### src/rtl/dmem_bridge.sv
// Data-memory bridge: single-cycle MIPS core load/store port to a multi-cycle req/ack bus.
// Stores are posted through a small circular write buffer; loads stall until it drains and the read returns.
module dmem_bridge #(
  parameter int WBUF_DEPTH = 4,
  parameter int AW         = 32,
  parameter int DW         = 32
) (
  input  logic          clk,
  input  logic          reset,
  input  logic          memwrite,
  input  logic          memread,
  input  logic [AW-1:0] aluout,
  input  logic [DW-1:0] writedata,
  output logic [DW-1:0] readdata,
  output logic          stall,
  output logic          misalign,
  output logic          mem_req,
  output logic          mem_we,
  output logic [AW-1:0] mem_addr,
  output logic [DW-1:0] mem_wdata,
  input  logic          mem_ack,
  input  logic [DW-1:0] mem_rdata
);

  localparam int PW = $clog2(WBUF_DEPTH);
  localparam int CW = PW + 1;
  localparam logic [CW-1:0] FULL_CNT = CW'(WBUF_DEPTH);

  typedef enum logic [1:0] {IDLE, WR_BUS, RD_BUS, RD_DONE} state_t;

  state_t        state_q;
  logic [PW-1:0] rd_ptr_q;
  logic [PW-1:0] wr_ptr_q;
  logic [CW-1:0] count_q;
  logic [CW-1:0] count_d;
  logic [AW-1:0] wb_addr_q [WBUF_DEPTH];
  logic [DW-1:0] wb_data_q [WBUF_DEPTH];

  logic          mem_req_q;
  logic          mem_we_q;
  logic [AW-1:0] mem_addr_q;
  logic [DW-1:0] mem_wdata_q;
  logic [DW-1:0] readdata_q;
  logic          misalign_q;

  logic [AW-1:0] word_addr;
  logic          full;
  logic          push;
  logic          pop;
  logic          rd_only;
  logic          read_issue;
  logic [PW-1:0] rd_ptr_inc;
  logic [PW-1:0] head_idx;
  logic          head_from_fifo;
  logic [AW-1:0] head_addr;
  logic [DW-1:0] head_data;

  always_comb begin
    word_addr  = {aluout[AW-1:2], 2'b00};
    full       = (count_q == FULL_CNT);
    push       = memwrite & ~full;
    rd_only    = memread & ~memwrite;
    pop        = (state_q == WR_BUS) & mem_ack;
    read_issue = (state_q == IDLE) & (count_q == '0) & rd_only;
    stall      = (memwrite & full) | (rd_only & (state_q != RD_DONE));

    count_d = count_q;
    if (push && !pop) begin
      count_d = count_q + CW'(1);
    end else if (pop && !push) begin
      count_d = count_q - CW'(1);
    end

    // Next entry to put on the bus: either a stored entry, or the store being
    // pushed right now when the buffer would otherwise be empty (bypass).
    rd_ptr_inc = rd_ptr_q + PW'(1);
    if (state_q == WR_BUS) begin
      head_idx       = rd_ptr_inc;
      head_from_fifo = (count_q > CW'(1));
    end else begin
      head_idx       = rd_ptr_q;
      head_from_fifo = (count_q != '0);
    end
    head_addr = head_from_fifo ? wb_addr_q[head_idx] : word_addr;
    head_data = head_from_fifo ? wb_data_q[head_idx] : writedata;
  end

  always_ff @(posedge clk) begin
    if (push) begin
      wb_addr_q[wr_ptr_q] <= word_addr;
      wb_data_q[wr_ptr_q] <= writedata;
    end
  end

  always_ff @(posedge clk or negedge reset) begin
    if (!reset) begin
      state_q     <= IDLE;
      rd_ptr_q    <= '0;
      wr_ptr_q    <= '0;
      count_q     <= '0;
      mem_req_q   <= 1'b0;
      mem_we_q    <= 1'b0;
      mem_addr_q  <= '0;
      mem_wdata_q <= '0;
      readdata_q  <= '0;
      misalign_q  <= 1'b0;
    end else begin
      count_q    <= count_d;
      misalign_q <= (aluout[1:0] != 2'b00) & (push | read_issue);
      if (push) begin
        wr_ptr_q <= wr_ptr_q + PW'(1);
      end
      if (pop) begin
        rd_ptr_q <= rd_ptr_inc;
      end

      case (state_q)
        IDLE: begin
          // Pending writes always win, so a load never overtakes a posted store.
          if (count_q != '0 || push) begin
            state_q     <= WR_BUS;
            mem_req_q   <= 1'b1;
            mem_we_q    <= 1'b1;
            mem_addr_q  <= head_addr;
            mem_wdata_q <= head_data;
          end else if (rd_only) begin
            state_q    <= RD_BUS;
            mem_req_q  <= 1'b1;
            mem_we_q   <= 1'b0;
            mem_addr_q <= word_addr;
          end
        end
        WR_BUS: begin
          if (mem_ack) begin
            if (count_d != '0) begin
              mem_addr_q  <= head_addr;
              mem_wdata_q <= head_data;
            end else begin
              state_q   <= IDLE;
              mem_req_q <= 1'b0;
              mem_we_q  <= 1'b0;
            end
          end
        end
        RD_BUS: begin
          if (mem_ack) begin
            readdata_q <= mem_rdata;
            mem_req_q  <= 1'b0;
            state_q    <= RD_DONE;
          end
        end
        RD_DONE: begin
          state_q <= IDLE;
        end
        default: begin
          state_q <= IDLE;
        end
      endcase
    end
  end

  assign readdata  = readdata_q;
  assign misalign  = misalign_q;
  assign mem_req   = mem_req_q;
  assign mem_we    = mem_we_q;
  assign mem_addr  = mem_addr_q;
  assign mem_wdata = mem_wdata_q;

endmodule
### config.mk
export PLATFORM = asap7
export DESIGN_NAME = dmem_bridge
export DESIGN_NICKNAME = d
export VERILOG_FILES = /design/src/rtl/dmem_bridge.sv
export SDC_FILE = /design/constraint.sdc
export NUM_CORES = 1
export LEC_CHECK = 0
export ABC_AREA = 1
export BUFFER_PORTS_ARGS = -buffer_cell BUFx2_ASAP7_75t_R
export CAP_MARGIN = 40
export CORE_MARGIN = 1.5
export CORE_UTILIZATION = 50
export CORNER = BC
export CTS_BUF_LIST = BUFx8_ASAP7_75t_R
export CTS_CLUSTER_SIZE = 24
export DETAILED_ROUTE_END_ITERATION = 10
export PLACE_DENSITY = 0.74
export SYNTH_ARGS = -nofsm -noshare
export SYNTH_HDL_FRONTEND = slang
export SYNTH_SLANG_ARGS = --single-unit
### constraint.sdc
# times in ps, capacitances in fF
create_clock -name clk -period 300 [get_ports clk]
set_input_delay 45 -clock clk [delete_from_list [all_inputs] [get_ports clk]]
set_output_delay 45 -clock clk [all_outputs]
set_load 2 [all_outputs]
==> results of run 1 <==
## per-layer routing
layer | wire, microns | share of wire | up-vias | GRT usage
M1 | - | - | 7118 | -
M6 | 0 | 0 | 0 | 0
M4 | 492 | 0.089 | 186 | 0.02343
M7 | 0 | 0 | - | 0
M5 | 171 | 0.031 | 0 | 0.02067
M3 | 2718 | 0.49 | 915 | 0.2048
M2 | 2176 | 0.39 | 9977 | 0.2337
## area by class of cell
class / instances / area share
multi-input cells: 1286 / 0.4255
flip-flops and latches: 354 / 0.3706
repair buffers: 365 / 0.09813
inverters: 279 / 0.04039
clock buffers: 52 / 0.02997
well taps: 168 / 0.01614
tie cells: 108 / 0.01556
clock inverters: 24 / 0.003698
## cell usage after synthesis
master | number | area [sq um]
NOR2x1 | 208 | 18.20
NAND2x2 | 12 | 1.750
XNOR2x2 | 2 | 0.3208
OA21x2 | 177 | 18.06
NAND3x1 | 62 | 9.944
DFFASRHQNx1 | 106 | 40.18
NAND2x1 | 368 | 32.19
BUFx3 | 10 | 0.8748
BUFx6f | 2 | 0.2916
AOI21x1 | 63 | 7.348
AOI22x1 | 26 | 3.791
AO21x1 | 170 | 14.87
OA211x2 | 1 | 0.1166
BUFx2 | 118 | 8.602
INVx2 | 1 | 0.05832
NOR3x1 | 2 | 0.3208
XOR2x1 | 1 | 0.1750
AND2x2 | 38 | 3.324
OAI21x1 | 105 | 12.25
NOR2x2 | 2 | 0.2916
INVx1 | 278 | 12.16
XOR2x2 | 6 | 0.9623
BUFx4f | 2 | 0.2333
NAND3x2 | 1 | 0.2916
AOI211x1 | 10 | 1.750
TIELOx1 | 1 | 0.04374
TIEHIx1 | 1 | 0.04374
AND3x1 | 32 | 2.799
DFFHQNx1 | 248 | 72.32
## metrics by stage
step,hold slack [ps],cells
6_report,6.220,2636
5_1_grt,2.249,2636
4_1_cts,0.9306,2631
3_5_place_dp,38.97,2459
3_3_place_gp,38.11,2459
2_1_floorplan,28.10,2159
## tightest hold or removal path: stages
cell and delay (ps):
BUFx2 15, OAI21x1 9, NAND2x1 8, OAI21x1 5
## logic make-up (layout without fill, tap and decap cells)
logic type / after synthesis / in the layout / share of synthesized area
buf+inv: 411 / 720 / 0.08431
xor+xnor: 9 / 9 / 0.005532
flops: 354 / 354 / 0.4268
simple gates: 725 / 725 / 0.2622
other cells: 2 / 108 / 0.0003319
compound gates: 552 / 552 / 0.2208
## worst max path at each step
stage / from / to / depth (start not counted) / slack, ps
2_1_floorplan: state_q[1]$_DFFE_PN0P_ / mem_addr[11]$_DFFE_PN0P_ / 10 / 8
3_3_place_gp: mem_ack / mem_wdata[26]$_DFFE_PN0P_ / 13 / 21
3_5_place_dp: mem_ack / mem_wdata[24]$_DFFE_PN0P_ / 13 / 19
4_1_cts: state_q[1]$_DFFE_PN0P_ / mem_wdata[23]$_DFFE_PN0P_ / 12 / 14
5_1_grt: state_q[1]$_DFFE_PN0P_ / mem_wdata[23]$_DFFE_PN0P_ / 12 / 3
6_report: state_q[1]$_DFFE_PN0P_ / mem_wdata[23]$_DFFE_PN0P_ / 12 / 13
## what timing repair did
item / 4_1_cts / 5_1_grt
setup endpoints to repair: 0 / 13
hold buffers: 96 / 1
endpoints found under the hold margin: 182 / 1
setup buffers: 0 / 4
## state kept, by name, summed over array words and instances, names as in the netlist
name,flops
mem_wdata,32
state_q,2
count_q,3
mem_req,1
mem_we,1
misalign,1
wb_addr_q,120
readdata,32
wb_data_q,128
wr_ptr_q,2
rd_ptr_q,2
mem_addr,30
## layout by cell type, fill, tap and decap left out, drive strengths merged, types with 7 or more instances in the layout
| cell | Yosys | layout |
|---|---|---|
| BUF | 132 | 417 |
| NAND2 | 380 | 380 |
| INV | 279 | 303 |
| DFFHQN | 248 | 248 |
| NOR2 | 210 | 210 |
| OA21 | 177 | 177 |
| AO21 | 170 | 170 |
| DFFASRHQN | 106 | 106 |
| TIEHI | 1 | 106 |
| OAI21 | 105 | 105 |
| AOI21 | 63 | 63 |
| NAND3 | 63 | 63 |
| AND2 | 38 | 38 |
| AND3 | 32 | 32 |
| AOI22 | 26 | 26 |
| AOI211 | 10 | 10 |
| XOR2 | 7 | 7 |
==> summary.txt, run 1 <==
Synth
  – Library cells used by synthesis: 29
  – Number of synthesized register bits: ~350
  – Synth Warn #: 1
  – Seq/Total Area, Yosys: 0.4268
  – Area of the mapped netlist: 263.6 sq um
  – Syn Inst Count: 2,053
  – Average size of a mapped cell: 0.1284 sq um

Finish
  – Post-layout util: 0.5846
  – Layout cell share with drive strength beyond 1: 0.2715
  – Fill cells: 2,721
  – Reg area: about 110 sq um
  – Final net count: 2,537
  – Design Area, Final: 303.6 sq um
  – Number of diodes: 0
  – Area delta synth->final: 15.17%
  – Area occupied by multi-input gates: between 100 and 150 sq um

Setup path
  – Worst reg2reg startpoint: state_q[1]$_DFFE_PN0P_
  – CP bufs+invs: 1
  – Slowest Stage Delay on Critical Path: 49 ps
  – Crit path arrival time: 336 ps
  – Reg2Reg Capture Point: mem_wdata[23]$_DFFE_PN0P_
  – Setup slack, reg-to-reg: 13 ps
  – Critical Path Slowest Stage Cell: DFFASRHQNx1
  – Crit-path cells: NAND2x2, NOR2x2, NAND2x1, NOR2x1, NOR2x1, NAND2x1, NOR2x2, NAND3x2, NAND2x2, BUFx6f, NAND2x1, NAND2x1
  – Setup CP Type: flop to flop
  – Required time worst endpoint: between 300 and 400 ps
  – Startpoint types: flop
  – Critical path capture point type: flop
  – Kind of cell adding the most delay to the critical path: simple AND/OR/NAND/NOR gates
  – Worst-path fanout max: 11
  – Reg2Reg Depth: 12
  – Most common cell on crit path: NAND2x1

Timing
  – Setup-failing EPs final: 0
  – Endpoints failing hold: 0
  – Crit share post-route: 0.9575
  – Tmin final: 287.3 ps
  – Unrepaired setup endpoints after global routing: false
  – Final setup TNS: 0 ps
  – Worst slew margin: 0.4187
  – Worst Slack Setup Final: 12.74 ps
  – Final clock skew: 5.148 ps
  – Maximum clock frequency: 3.481 GHz
  – Worst-Margin Slew: 186.0 ps
  – Final Max Slew Viols: 0

Route
  – Routed vias/inst: 6.903
  – First-pass DRT Iterations: 4
  – DRT antenna net count: 0
  – Initial DRC Count: 249
  – Routed WL: 5.558 mm
  – DR WL/cell: 2.108 microns
  – Vias post-DR: 18,196
  – DRC Markers: 0

Placed design
  – Post-DP Area: 285.9 sq um
  – Port Buffers: 198
  – Post-DP HPWL: 3.671 mm
  – Post-Place Worst Slack: 18.83 ps
  – Routability cong.: 0.5609

Floorplanning
  – Initial Utilization: 0.5076
  – Die Area: 673.9 sq um
  – Die Span Y: 25.96 microns
  – Die X: around 26 microns
  – Core Rows: 84
  – Core ar.: 519.3 sq um
  – IO Pins: 201

Clocking
  – CTS Buf Count: 42
  – Cts repair resizes: 0
  – Clock Sinks: 354
  – Worst-skew pair later-pin latency: 65 ps
  – Clock Path Buffers: 3
  – Root Driver: BUFx8
  – Clock Pin Slew Worst Setup and Hold Paths: ~12 ps
  – H-tree depth: 2
  – TritonCTS clock tree: done

Job
  – Max Cap Viol: 0

GRT
  – GRT Util Overall: 0.09935
  – Vias in the first global route: 16,985
  – Grt ovf: 0
  – First-pass GRT wire length: 8.782 mm
  – Largest net degree at the start of global routing: 68

Min path
  – Class of the worst hold path: input pin to flop
  – Startpoint of the worst hold path: memwrite
  – Hold depth: 4
  – Min-Delay Endpoint: mem_req$_DFFE_PN0P_

Status
  – Status: finished clean
Power of run 1 is not shown: default switching activity piles up to over one toggle a cycle in this logic, so the estimate is an artifact.
==> run 2, diff against run 1 <==
- PLACE_DENSITY: 0.74 -> 0.77
==> summary.txt, run 2 (synthesis gave the netlist of run 1 again) <==
Status
  – Status: finished clean (unchanged)

Finish
  – Top flop regs: wb_data_q (128), wb_addr_q (120) (unchanged)
  – Most frequent cells in the layout: NAND2x1, INVx1, BUFx2 (unchanged)
  – Top reg by flops: wb_data_q (unchanged)
  – Number of diodes: 0 (unchanged)
  – Commonest non-fill, non-tap cell in the layout: NAND2x1 (unchanged)
  – Post-layout util: 0.5816 (was 0.5846)
  – Layout cell share with drive strength beyond 1: 0.2654 (was 0.2715)
  – Non-filler instance count after layout: 2,617 (was 2,636)
  – Final net count: 2,521 (was 2,537)
  – Area delta synth->final: 14.60% (was 15.17%)
  – Max reg flops: 128 (unchanged)

Clocking
  – Clock Pin Slew Worst Setup and Hold Paths: 12 ps (about the same)
  – Worst-skew pair later-pin latency: 65 ps (about the same)
  – Clock Path Buffers: 3 (unchanged)
  – CTS Buf Count: 42 (unchanged)
  – Root Driver: BUFx8 (unchanged)
  – Clock Sinks: 354 (unchanged)
  – Cts repair resizes: 0 (unchanged)
  – TritonCTS clock tree: done (unchanged)
  – Post-CTS setup buffer count: 0 (unchanged)
  – H-tree depth: 2 (unchanged)

Floorplanning
  – Die Area: 673.9 sq um (unchanged)
  – Core ar.: 519.3 sq um (unchanged)
  – IO Pins: 201 (unchanged)
  – Core Rows: 84 (unchanged)
  – Initial Utilization: 0.5076 (unchanged)
  – Die Span Y: 25.96 microns (unchanged)
  – Die X: 25.96 microns (unchanged)

Placed design
  – Dpl cells: 2,451 (was 2,459)
  – Post-DP HPWL: 3.621 mm (was 3.671 mm)
  – Post-Place Worst Slack: 20.94 ps (was 18.83 ps)
  – Port Buffers: 198 (unchanged)
  – Routability cong.: 0.5647 (was 0.5609)

Setup path
  – Crit-path cells: INVx2, NAND2x2, NOR2x2, XOR2x1, XOR2x2, NOR2x2, NAND3x2, BUFx3, NAND3x1, NAND2x1 (was NAND2x2, NOR2x2, NAND2x1, NOR2x1, NOR2x1, NAND2x1, NOR2x2, NAND3x2, NAND2x2, BUFx6f, NAND2x1, NAND2x1)
  – Startpoint types: flop (unchanged)
  – CP bufs+invs: 2 (was 1)
  – Critical path capture point type: flop (unchanged)
  – Slowest Stage Delay on Critical Path: 46 ps (was 49 ps)
  – Critical Path Slowest Stage Cell: DFFASRHQNx1 (unchanged)
  – Kind of cell adding the most delay to the critical path: simple AND/OR/NAND/NOR gates (unchanged)
  – Setup CP Type: flop to flop (unchanged)
  – Most common cell on crit path: NOR2x2 (was NAND2x1)
  – Required time worst endpoint: 349 ps (about the same)
  – Crit path arrival time: 335 ps (was 336 ps)
  – Worst-path fanout max: 21 (was 11)

Timing
  – Endpoints failing hold: 0 (unchanged)
  – Final Max Slew Viols: 0 (unchanged)
  – Crit share post-route: 0.9530 (was 0.9575)
  – Tmin final: 285.9 ps (was 287.3 ps)
  – Maximum clock frequency: 3.498 GHz (was 3.481 GHz)
  – Setup-failing EPs final: 0 (unchanged)
  – Unrepaired setup endpoints after global routing: false (unchanged)
  – Worst slew margin: 0.5946 (was 0.4187)
  – Worst-Margin Slew: 129.7 ps (was 186.0 ps)
  – Worst Slack Setup Final: 14.10 ps (was 12.74 ps)
  – Final setup TNS: 0 ps (unchanged)
  – Final clock skew: 4.259 ps (was 5.148 ps)

GRT
  – Busiest grt layer: M2 (unchanged)
  – Largest net degree at the start of global routing: 75 (was 68)
  – M4 Use GR: 0.02680 (was 0.02343)
  – M3 GRT Util: 0.1943 (was 0.2048)
  – M2 Use GR: 0.2266 (was 0.2337)
  – First-pass GRT wire length: 8.629 mm (was 8.782 mm)
  – Grt ovf: 0 (unchanged)
  – GRT Util Overall: 0.09657 (was 0.09935)
  – Vias in the first global route: 17,116 (was 16,985)

Route
  – First-pass DRT Iterations: 4 (unchanged)
  – Vias post-DR: 18,021 (was 18,196)
  – DRC Markers: 0 (unchanged)
  – DRT antenna net count: 0 (unchanged)
  – Routed vias/inst: 6.886 (was 6.903)
  – DR WL/cell: 2.060 microns (was 2.108 microns)
  – Routed WL: 5.390 mm (was 5.558 mm)
  – Initial DRC Count: 270 (was 249)

Min path
  – Class of the worst hold path: input pin to flop (unchanged)

Job
  – Max Cap Viol: 0 (unchanged)
[run 2: changes by cell type in the layout (fill, tap and decap cells not counted), sizes merged]
cell | previous run | this run
INV | 303 | 304
BUF | 417 | 397
[run 2: worst paths after layout]
check	startpoint	to	slack (ps)	cells after the start
worst max register to register	state_q[0]$_DFFE_PN0P_	mem_addr[17]$_DFFE_PN0P_	14	10
worst min-delay path	mem_rdata[20]	readdata[20]$_DFFE_PN0P_	5	3
min in group asynchronous	reset	mem_addr[15]$_DFFE_PN0P_	13	3
max in group asynchronous	reset	mem_wdata[15]$_DFFE_PN0P_	246	3
worst max-delay path	state_q[0]$_DFFE_PN0P_	mem_addr[17]$_DFFE_PN0P_	14	10
worst min register to register	mem_req$_DFFE_PN0P_	mem_req$_DFFE_PN0P_	39	1
[run 2: worst register-to-register path, stage by stage, from the launching register on]
cell and delay (ps):
DFFASRHQNx1 46, INVx2 11, NAND2x2 17, NOR2x2 24, XOR2x1 28, XOR2x2 30, NOR2x2 13, NAND3x2 20
BUFx3 45, NAND3x1 25, NAND2x1 13
[run 2: metrics by stage]
| step | hold slack (ps) | area (sq um) |
|---|---|---|
| final | 4.972 | 302.0 |
| after global routing | 0.7589 | 302.0 |
| after CTS | 0.07580 | 301.9 |
| after detailed placement | 39.14 | 285.7 |
| after floorplan | 28.10 | 268.2 |
| after global placement | 38.08 | 285.7 |
[run 2: what timing repair did]
| item | CTS | global route |
|---|---|---|
| hold endpoints to repair | 184 | 2 |
| hold buffers | 91 | 2 |
| endpoints found under the setup margin | 0 | 0 |
[run 2: final cells by class]
| class | count | area, sq um |
|---|---|---|
| Clock buffer | 48 | 8.398 |
| Clock inverter | 25 | 1.181 |
| Fill cell | 2633 | 217.2 |
| Inverter | 279 | 12.26 |
| Multi-Input combinational cell | 1286 | 129.2 |
| Sequential cell | 354 | 112.5 |
| Tap cell | 168 | 4.899 |
| Tie cell | 108 | 4.724 |
| Timing Repair Buffer | 349 | 28.91 |
[run 2: metal layers]
layer | up-vias | wire length, microns
M6 | 8 | 1
M5 | 8 | 176
M4 | 184 | 514
M7 | - | 14
M3 | 920 | 2565
M2 | 9819 | 2117
M1 | 7082 | -
Power of run 2 is left out for the same reason.
==> run 3, diff against run 2 <==
- ABC_AREA: 1 -> not set
- REMOVE_ABC_BUFFERS: not set -> 1
==> summary.txt, run 3 <==
Route
  – Routed WL: 5.529 mm (was 5.390 mm)
  – Routed wl M3: 2.677 mm (was 2.565 mm)
  – Initial DRC Count: 493 (was 270)
  – DRT antenna net count: 0 (unchanged)
  – First-pass DRT Iterations: 4 (unchanged)
  – Wire length on M2: 2.027 mm (was 2.117 mm)
  – DR WL/cell: 2.409 microns (was 2.060 microns)
  – Vias post-DR: 17,516 (was 18,021)
  – DRC Markers: 0 (unchanged)
  – Routed vias/inst: 7.632 (was 6.886)
  – DR WL M4: 662 microns (was 514 microns)

Finish
  – Area delta synth->final: 15.27% (was 14.60%)
  – Max reg flops: 128 (unchanged)
  – Reg area: 112.5 sq um (unchanged)
  – Area occupied by multi-input gates: 107.6 sq um (was 129.2 sq um)
  – Final net count: 2,204 (was 2,521)
  – Non-filler instance count after layout: 2,295 (was 2,617)
  – Commonest non-fill, non-tap cell in the layout: AO21x1 (was NAND2x1)
  – Top reg by flops: wb_data_q (unchanged)
  – Fill cells: 2,355 (was 2,633)
  – Layout cell share with drive strength beyond 1: 0.2806 (was 0.2654)
  – Most frequent cells in the layout: AO21x1, BUFx2, NOR2x1 (was NAND2x1, INVx1, BUFx2)
  – Number of diodes: 0 (unchanged)
  – Top flop regs: wb_data_q (128), wb_addr_q (120) (unchanged)

GRT
  – First-pass GRT wire length: 8.467 mm (was 8.629 mm)
  – Grt ovf: 0 (unchanged)
  – Vias in the first global route: 16,061 (was 17,116)
  – GRT Util Overall: 0.1043 (was 0.09657)
  – Largest net degree at the start of global routing: 53 (was 75)

Floorplanning
  – Die X: 24.83 microns (was 25.96 microns)
  – Initial Utilization: 0.5057 (was 0.5076)
  – Die Area: 616.5 sq um (was 673.9 sq um)
  – IO Pins: 201 (unchanged)
  – Die Span Y: 24.83 microns (was 25.96 microns)
  – Core ar.: 471.2 sq um (was 519.3 sq um)
  – Core Rows: 80 (was 84)

Setup path
  – CP bufs+invs: 2 (unchanged)
  – Critical Path Slowest Stage Cell: DFFASRHQNx1 (unchanged)
  – Reg2Reg Capture Point: mem_wdata[0]$_DFFE_PN0P_ (was mem_addr[17]$_DFFE_PN0P_)
  – Worst-path fanout max: 28 (was 21)
  – Kind of cell adding the most delay to the critical path: flip-flops (was simple AND/OR/NAND/NOR gates)
  – Setup CP Type: flop to flop (unchanged)
  – Startpoint types: flop (unchanged)
  – Slowest Stage Delay on Critical Path: 73 ps (was 46 ps)
  – Reg2Reg Depth: 6 (was 10)
  – Required time worst endpoint: 349 ps (about the same)
  – Crit path arrival time: 332 ps (was 335 ps)
  – Worst reg2reg startpoint: state_q[1]$_DFFE_PN0P_ (was state_q[0]$_DFFE_PN0P_)
  – Crit-path cells: INVx2, OR3x2, XNOR2x2, BUFx3, AO21x1, AOI22x1 (was INVx2, NAND2x2, NOR2x2, XOR2x1, XOR2x2, NOR2x2, NAND3x2, BUFx3, NAND3x1, NAND2x1)
  – Critical path capture point type: flop (unchanged)
  – Setup slack, reg-to-reg: 17 ps (was 14 ps)

Pwr
  – Switching power total: 0.003707 W
  – Power per standard cell area: 37,810 mW/mm^2
  – Worst vdd ir: 12.12 mV
  – Switching Fraction: 0.3569
  – Clk pwr share: 0.141
  – Combinational power share: 0.481
  – Leakage: 150.5 nW
  – Tot Pwr: between 0.01 and 0.015 W
  – Sequential power share: 0.378
  – Int Pwr: 0.006679 W

Timing
  – Unrepaired setup endpoints after global routing: false (unchanged)
  – Worst slew margin: 0.5874 (was 0.5946)
  – Worst-Margin Slew: 132.0 ps (was 129.7 ps)
  – Worst Slack Setup Final: 16.56 ps (was 14.10 ps)
  – Tmin final: 283.4 ps (was 285.9 ps)
  – Hold Slack: 6.065 ps (was 4.972 ps)
  – Setup-failing EPs final: 0 (unchanged)
  – Endpoints failing hold: 0 (unchanged)
  – Crit share post-route: 0.9448 (was 0.9530)
  – Maximum clock frequency: 3.528 GHz (was 3.498 GHz)
  – Final Max Slew Viols: 0 (unchanged)
  – Final clock skew: 3.919 ps (was 4.259 ps)

Min path
  – Min-Delay Endpoint: readdata[13]$_DFFE_PN0P_ (was readdata[20]$_DFFE_PN0P_)
  – Hold depth: 3 (unchanged)
  – Class of the worst hold path: input pin to flop (unchanged)
  – Startpoint of the worst hold path: mem_rdata[13] (was mem_rdata[20])

Clocking
  – Worst-skew pair later-pin latency: 65 ps (about the same)
  – Root Driver: BUFx8 (unchanged)
  – Clock Path Buffers: 3 (unchanged)
  – CTS Buf Count: 41 (was 42)
  – TritonCTS clock tree: done (unchanged)
  – Clock Sinks: 354 (unchanged)
  – Cts repair resizes: 0 (unchanged)
  – H-tree depth: 2 (unchanged)
  – Clock Pin Slew Worst Setup and Hold Paths: 12 ps (about the same)

Synth
  – Cell with the most instances after synthesis: AO21x1 (was NAND2x1)
  – Area of the mapped netlist: 238.3 sq um (was 263.6 sq um)
  – Prevailing post-synth register cell: DFFHQNx1 (unchanged)
  – Asr flop ratio synth: 0.2994 (unchanged)
  – Synth top area share: 0.3035 (was 0.2744)
  – Area contributors post-synth: DFFHQNx1, DFFASRHQNx1, AO21x1, NOR2x1, BUFx2 (was DFFHQNx1, DFFASRHQNx1, NAND2x1, NOR2x1, OA21x2)
  – Synth cell count leaders: AO21x1, NOR2x1, DFFHQNx1, INVx1, BUFx2 (was NAND2x1, INVx1, DFFHQNx1, NOR2x1, OA21x2)
  – Synth Warn #: 1 (unchanged)
  – Average size of a mapped cell: 0.1362 sq um (was 0.1284 sq um)
  – Seq/Total Area, Yosys: 0.4721 (was 0.4268)
  – Number of synthesized register bits: 354 (unchanged)
  – Library cells used by synthesis: 36 (was 29)
  – Area leader, netlist: DFFHQNx1 (unchanged)
  – Syn Inst Count: 1,749 (was 2,053)

Placed design
  – Post-Place Worst Slack: 29.72 ps (was 20.94 ps)
  – Dpl cells: 2,122 (was 2,451)
  – Post-DP HPWL: 3.540 mm (was 3.621 mm)
  – Port Buffers: 198 (unchanged)
  – Routability cong.: 0.5584 (was 0.5647)

Status
  – Status: finished clean (unchanged)

Job
  – Max Cap Viol: 0 (unchanged)
==> run 3: cell types whose count changed after synthesis, moves of 20 or more <==
cell	previous run	this run
AO21x1	170	393
INVx1	278	160
NAND3x1	62	1
AO221x1	0	28
OA21x2	177	47
NOR2x1	208	282
AND3x1	32	52
AO32x1	0	24
OAI21x1	105	31
OA22x2	0	27
OA211x2	1	40
AOI21x1	63	0
NAND2x1	368	7
==> run 3: cell type report <==
| cell class | count | area share |
|---|---|---|
| sequential | 354 | 0.4096 |
| multi-input combinational | 1081 | 0.3916 |
| timing repair buffer | 355 | 0.1008 |
| clock buffer | 54 | 0.03440 |
| inverter | 162 | 0.02591 |
| tie | 108 | 0.01720 |
| tap | 160 | 0.01699 |
| clock inverter | 21 | 0.003557 |
==> run 3: cells by family after synthesis <==
group / after synthesis / share of synthesized area
AO/OA/AOI/OAI: 662 / 0.2903
XOR/XNOR: 8 / 0.005385
buffers and inverters: 312 / 0.07875
flip-flops: 354 / 0.4721
other: 2 / 0.0003671
AND/OR/NAND/NOR: 411 / 0.1531
==> run 3: routing by layer <==
metal  global-route usage  up-vias
M7                      0        -
M6                      0        0
M5                0.02185        2
M4                0.02677      173
M3                 0.2131     1268
M2                 0.2466     9472
M1                      -     6601
==> run 3: repair_timing <==
action | 4_1_cts | 5_1_grt
endpoints found under the hold margin | 285 | 1
setup buffers | 0 | 0
hold buffers | 97 | 1
==> run 3: power groups by stage <==
| stage | Combinational (W) | Sequential, W | Clock [W] |
|---|---|---|---|
| after global routing | 0.00521 | 0.00397 | 0.00153 |
| after floorplan | 0.00431 | 0.00392 | 0 |
| after detailed placement | 0.00494 | 0.00397 | 0 |
| final | 0.00500 | 0.00392 | 0.00146 |
| after global placement | 0.00488 | 0.00396 | 0 |
| after CTS | 0.00499 | 0.00392 | 0.00147 |
==> run 3: how the worst max path moves through the flow <==
stage | start | to | slack [ps] | cells after the start
5_1_grt | state_q[1]$_DFFE_PN0P_ | mem_wdata[27]$_DFFE_PN0P_ | 15 | 7
3_3_place_gp | state_q[1]$_DFFE_PN0P_ | mem_wdata[15]$_DFFE_PN0P_ | 33 | 6
4_1_cts | state_q[1]$_DFFE_PN0P_ | mem_wdata[0]$_DFFE_PN0P_ | 25 | 6
6_report | state_q[1]$_DFFE_PN0P_ | mem_wdata[0]$_DFFE_PN0P_ | 17 | 6
2_1_floorplan | state_q[0]$_DFFE_PN0P_ | mem_wdata[10]$_DFFE_PN0P_ | -199 | 6
3_5_place_dp | state_q[1]$_DFFE_PN0P_ | mem_wdata[18]$_DFFE_PN0P_ | 30 | 6
==> run 3: worst register-to-register path, stage by stage, from the launching register on <==
cell	delay, ps
DFFASRHQNx1	73
INVx2	27
OR3x2	38
XNOR2x2	52
BUFx3	46
AO21x1	22
AOI22x1	10
==> run 3: stage by stage <==
stage | area [sq um] | utilization | setup TNS, ps
after floorplan | 231.3 | - | -58152
after global routing | 274.7 | 0.5829 | 0
final | 274.7 | 0.5829 | 0
after CTS | 274.6 | 0.5827 | 0
after global placement | 257.1 | 0.5456 | 0
after detailed placement | 257.1 | 0.5456 | 0
No activity file was read; power rests on OpenSTA's default activity.
